## src/rtl/mat_inv_2x2.sv

```systemverilog
// mat_inv_2x2: 2x2 signed Q8.8 matrix inverse with a shared 32-step restoring divider
module mat_inv_2x2 #(
  parameter int FRAC_BITS = 8
) (
  input  logic               I_sys_clk,
  input  logic               I_sys_rstn,
  input  logic signed [15:0] a11_keep,
  input  logic signed [15:0] a12_keep,
  input  logic signed [15:0] a21_keep,
  input  logic signed [15:0] a22_keep,
  input  logic               rx_valid,
  output logic signed [15:0] b11,
  output logic signed [15:0] b12,
  output logic signed [15:0] b21,
  output logic signed [15:0] b22,
  output logic               inv_valid,
  output logic               singular,
  output logic               busy
);
  typedef enum logic [2:0] {IDLE, MUL, DET, DIV, STORE, OUT, SING} state_t;
  state_t r_st;
  logic signed [15:0] r_x [4];
  logic signed [15:0] r_e [4];
  logic signed [31:0] r_p1, r_p2;
  logic [31:0] r_d, r_q, r_r;
  logic [4:0] r_cnt;
  logic [1:0] r_k;
  logic r_dneg, r_rx_d;
  logic w_start, w_ge, w_neg;
  logic signed [32:0] w_det;
  logic [31:0] w_dmag, w_num, w_sub;
  logic [32:0] w_t;
  logic [1:0] w_kn;
  logic [15:0] w_x, w_abs, w_qn, w_res;
  // r_x holds numerators in output order: a22, a12, a21, a11
  always_comb begin
    w_start = rx_valid & ~r_rx_d & (r_st == IDLE);
    w_det = {r_p1[31], r_p1} - {r_p2[31], r_p2};
    w_dmag = w_det[32] ? 32'd0 - w_det[31:0] : w_det[31:0];
    w_kn = (r_st == STORE) ? r_k + 2'd1 : r_k;
    w_x = r_x[w_kn];
    w_abs = w_x[15] ? 16'd0 - w_x : w_x;
    w_num = 32'(w_abs) << (2 * FRAC_BITS);
    w_t = {r_r, r_q[31]};
    w_ge = w_t >= {1'b0, r_d};
    w_sub = w_t[31:0] - r_d;
    w_neg = r_x[r_k][15] ^ r_dneg ^ r_k[0] ^ r_k[1];
    w_qn = 16'd0 - r_q[15:0];
    w_res = w_neg ? (r_q > 32'd32768 ? 16'h8000 : w_qn) : (r_q > 32'd32767 ? 16'h7FFF : r_q[15:0]);
  end
  always_ff @(posedge I_sys_clk or negedge I_sys_rstn)
    if (!I_sys_rstn) begin
      r_st <= IDLE;
      r_x <= '{default: '0};
      r_e <= '{default: '0};
      r_p1 <= '0;
      r_p2 <= '0;
      r_d <= '0;
      r_q <= '0;
      r_r <= '0;
      r_cnt <= '0;
      r_k <= '0;
      r_dneg <= 1'b0;
      r_rx_d <= 1'b0;
      b11 <= '0;
      b12 <= '0;
      b21 <= '0;
      b22 <= '0;
      inv_valid <= 1'b0;
      singular <= 1'b0;
      busy <= 1'b0;
    end else begin
      r_rx_d <= rx_valid;
      inv_valid <= 1'b0;
      case (r_st)
        IDLE: begin
          busy <= w_start;
          if (w_start) begin
            r_x <= '{a22_keep, a12_keep, a21_keep, a11_keep};
            r_k <= 2'd0;
            r_st <= MUL;
          end
        end
        MUL: begin
          r_p1 <= 32'(r_x[3]) * 32'(r_x[0]);
          r_p2 <= 32'(r_x[1]) * 32'(r_x[2]);
          r_st <= DET;
        end
        DET:
          if (w_det == 33'sd0) r_st <= SING;
          else begin
            r_d <= w_dmag;
            r_dneg <= w_det[32];
            r_q <= w_num;
            r_r <= '0;
            r_cnt <= '0;
            r_st <= DIV;
          end
        DIV: begin
          r_r <= w_ge ? w_sub : w_t[31:0];
          r_q <= {r_q[30:0], w_ge};
          r_cnt <= r_cnt + 5'd1;
          if (r_cnt == 5'd31) r_st <= STORE;
        end
        STORE: begin
          r_e[r_k] <= w_res;
          r_k <= r_k + 2'd1;
          r_q <= w_num;
          r_r <= '0;
          r_st <= (r_k == 2'd3) ? OUT : DIV;
        end
        OUT: begin
          b11 <= r_e[0];
          b12 <= r_e[1];
          b21 <= r_e[2];
          b22 <= r_e[3];
          singular <= 1'b0;
          inv_valid <= 1'b1;
          r_st <= IDLE;
        end
        SING: begin
          b11 <= '0;
          b12 <= '0;
          b21 <= '0;
          b22 <= '0;
          singular <= 1'b1;
          inv_valid <= 1'b1;
          r_st <= IDLE;
        end
        default: r_st <= IDLE;
      endcase
    end
endmodule

```

## config.mk

```make
export PLATFORM = ihp-sg13g2
export DESIGN_NAME = mat_inv_2x2
export DESIGN_NICKNAME = d
export VERILOG_FILES = /design/src/rtl/mat_inv_2x2.sv
export SDC_FILE = /design/constraint.sdc
export NUM_CORES = 2
export LEC_CHECK = 0
export BUFFER_PORTS_ARGS = -buffer_cell sg13g2_buf_1
export CORE_MARGIN = 20
export CORE_UTILIZATION = 59
export DETAILED_ROUTE_END_ITERATION = 8
export PLACE_DENSITY_LB_ADDON = 0.2
export SYNTH_ARGS = -nofsm -noshare
export SYNTH_HDL_FRONTEND = slang
export SYNTH_SLANG_ARGS = --single-unit
```

## constraint.sdc

```tcl
create_clock -name I_sys_clk -period 4.06 [get_ports I_sys_clk]
set_input_delay 0.406 -clock I_sys_clk [delete_from_list [all_inputs] [get_ports I_sys_clk]]
set_output_delay 0.406 -clock I_sys_clk [all_outputs]
set_load 0.02 [all_outputs]
```

==> metrics.md <==
| Metric | Value |
|---|---|
| Hold Buf Count CTS | 0 |
| Failing checks | negative setup slack |
| Max cap viols | 0 |
| XOR/XNOR Fraction of Synth Area | 0.214 |
| Hold_sp | rx_valid |
| Root buffer cell | buf_16 |
| Clk slew on worst S/H paths | 0.03 ns |
| Tightest Hold Check Type | input pin to register |
| Later-pin clock latency in the skew report | 0.29 ns |
| Critical path type | register to register |
| Multi-input gate area | 0.0577 sq mm |
| Initial antenna violation count | 1 |
| Sink of the worst hold path | r_rx_d |
| Tap cells | 0 |
| Sequential-to-total area share from yosys stat | 0.217 |
| Worst clock skew | 0.0202 ns |
| Syn Area/Cell | 12.0 sq um |
| Final worst setup slack | -0.999 ns |
| Max clock buf depth | 3 |
| Tmin final | 5.06 ns |
| Fill cells | 6823 |
| Crit-path max FO | 8 |
| Die Y-Extent | 415 um |
| Compound-Gate Fraction of Synth Area | 0.189 |
| ANT cells | 0 |
| Post-synthesis mux area share | 0.0246 |
| Syn Nets | 6997 |
| Via count | 52777 |
| Core area | 0.139 sq mm |
| Simple-gate portion of the synthesized area | 0.260 |
| Finish-stage setup viols | 113 |
| Critical Path RT | 4.20 ns |
| Worst R2R Start | r_p1[1] |
| Synthesis-to-layout area growth | 20.8% |
| Initial DRC Count | 3586 |
| Primary FF master, synth | dfrbpq_1 |
| Fin crit share | 1.25 |
| CP startpoint kind | register |
| Top post-synthesis cells by count | nand2_1 (1121), xnor2_1 (923), o21ai_1 (826), buf_1 (582), nor2_1 (448) |
| Worst Max-Slew Pin Slew | 0.570 ns |
| CTS tree | done |
| Syn Std Cell Area | 0.0829 sq mm |
| DRC viols | 0 |
| CP peak stage delay | 0.31 ns |
| Htree depth | 3 |
| CP Capture Type | register |
| Slew Limit Fails | 0 |
| Slew HR | 0.773 |
| Final Net Count | 8767 |
| Arr. time, crit path | 5.20 ns |
| Num CTS Buffers | 55 |
| Vias in the first global route | 48555 |
| RSZ-0062 raised after global routing | true |
| Crit path max-delay cell type | a221oi_1 |
| Main combinational cell family by area after synthesis | simple AND/OR/NAND/NOR gates |
| Fmax | 198 MHz |
| Drt via density | 6.07 |
| Drt wl/cell | 23.7 um |
| PortBufs | 133 |
| Num rows | 98 |
| Area taken by flip-flops and latches | 0.0180 sq mm |
| Dominant cell type by area after synthesis | dfrbpq_1 |
| Top cell type's share of synthesized area | 0.217 |
| Num ports | 134 |
| Cell count after synthesis | 6930 |
| RD Place Congestion | 0.525 |
| Count leader, synth | nand2_1 |
| Gr usage total | 0.147 |
| Min Hold Slack | 0.224 ns |
| Post-route ant nets | 0 |
| Synthesis Warnings | 1 |
| Final hold viol count | 0 |
| Reg-to-reg endpoint | r_r[17] |
| Max-fanout violation count | 0 |
| Die Footprint | 0.172 sq mm |
| Initial Util | 0.598 |
| Worst hold stages | 1 |
| TNS Setup | -98.75 ns |
| Largest net degree at the start of global routing | 9 |
| Status | finished, violations left |
| Most frequent cell on the critical path | o21ai_1 |
| Die X | 415 um |
| Layout cell share with drive strength beyond 1 | 0.0703 |
| Dominant cells by area after synthesis | dfrbpq_1 (22%), xnor2_1 (16%), nand2_1 (9.8%) |
| Total iterations of the first detailed-routing run | 5 |
| Routed wire length | 206000 um |
| Dpl hpwl | 158000 um |
| FF-to-FF setup slack | -1.0 ns |
| Clock sink count | 367 |
| First-pass GRT wire length | 314000 um |
| Grt ovf | 0 |
| R2r worst-path depth | 37 |
| Flops & latches, synth | 367 |
| Synth cell types | 37 |
[layout make-up]
| cell class | instances | area share |
|---|---|---|
| Multi-Input combinational cell | 5538 | 0.576 |
| Timing Repair Buffer | 2468 | 0.203 |
| Sequential cell | 367 | 0.180 |
| Clock buffer | 57 | 0.0258 |
| Inverter | 270 | 0.0147 |
| Clock inverter | 1 | 0.0000543 |
[kinds of logic after synthesis]
family,count (synthesis)
compound gates,1593
xor+xnor,1221
buf+inv,1025
flops,367
mux,95
simple gates,2629
[registers in the layout, indices dropped and copies added, names as in the netlist, 2 cells and up]
name	count
r_d	32
b22	16
r_x	64
r_q	32
b12	16
r_p1	32
r_p2	32
r_st	3
b21	16
r_r	32
r_k	2
b11	16
r_e	64
r_cnt	5
[timing repair]
action                                  CTS  global route
endpoints found under the setup margin   99           121
hold endpoints to repair                  0             0
gates resized for setup                 167           190
setup buffers                           333           214
pin swaps                               198           103
[through the flow]
stage          cell area (sq um)  utilization  cells  worst slack, ns
6_report                  100000        0.722   8701           -0.999
5_1_grt                   100000        0.722   8701            -1.16
4_1_cts                    98500        0.711   8641           -0.468
3_5_place_dp               92800        0.669   8259           -0.775
3_3_place_gp               92800        0.669   8259           -0.601
2_1_floorplan              83000            -   6930          -0.0663
[worst max-delay path: cells and delay by family, from the launching register on]
kind	cells	cell delay, ns
flops	1	0.20
xor+xnor	1	0.16
simple gates	15	1.69
compound gates	12	1.97
buf+inv	9	0.89
[metal layers]
metal | vias up | GRT usage | share of wire | routed length (um)
Metal2 | 23628 | 0.370 | 0.49 | 102000
Metal1 | 26423 | - | - | -
Metal5 | - | 0 | 0.00094 | 194
Metal4 | 41 | 0.0128 | 0.097 | 20000
Metal3 | 2685 | 0.221 | 0.41 | 84200
[layout by cell type (no fill, tap or decap), types with 30 or more instances in the layout]
cell type | netlist | final
a21o_1 | 130 | 129
a21oi_1 | 381 | 345
a21oi_2 | 5 | 41
a221oi_1 | 64 | 64
a22oi_1 | 187 | 187
and2_1 | 170 | 167
and3_1 | 31 | 30
buf_1 | 582 | 2127
buf_16 | 0 | 72
buf_2 | 107 | 213
buf_4 | 28 | 42
buf_8 | 38 | 71
dfrbpq_1 | 367 | 338
inv_1 | 270 | 270
mux2_1 | 79 | 79
nand2_1 | 1121 | 1043
nand2_2 | 3 | 81
nand2b_1 | 211 | 210
nand3_1 | 113 | 113
nand4_1 | 84 | 84
nor2_1 | 448 | 429
nor2b_1 | 141 | 136
nor3_1 | 86 | 71
o21ai_1 | 826 | 826
or2_1 | 152 | 152
xnor2_1 | 923 | 923
xor2_1 | 298 | 298
[worst max path at each step]
stage               depth (start not counted)  endpoint    start  slack, ns
global placement                           34  r_p1[30]   r_x[2]      -0.60
global route                               41   r_d[15]  r_p1[1]      -1.16
detailed placement                         34  r_p1[30]  r_x[55]      -0.77
CTS                                        38  r_p1[30]   r_x[2]      -0.47
floorplan                                  34  r_p1[30]   r_x[7]      -0.07
finish                                     37   r_r[17]  r_p1[1]       -1.0
Power is left out: the tool's default activity adds up to more than one toggle a clock period on the data nets, which glitch-free logic cannot reach.
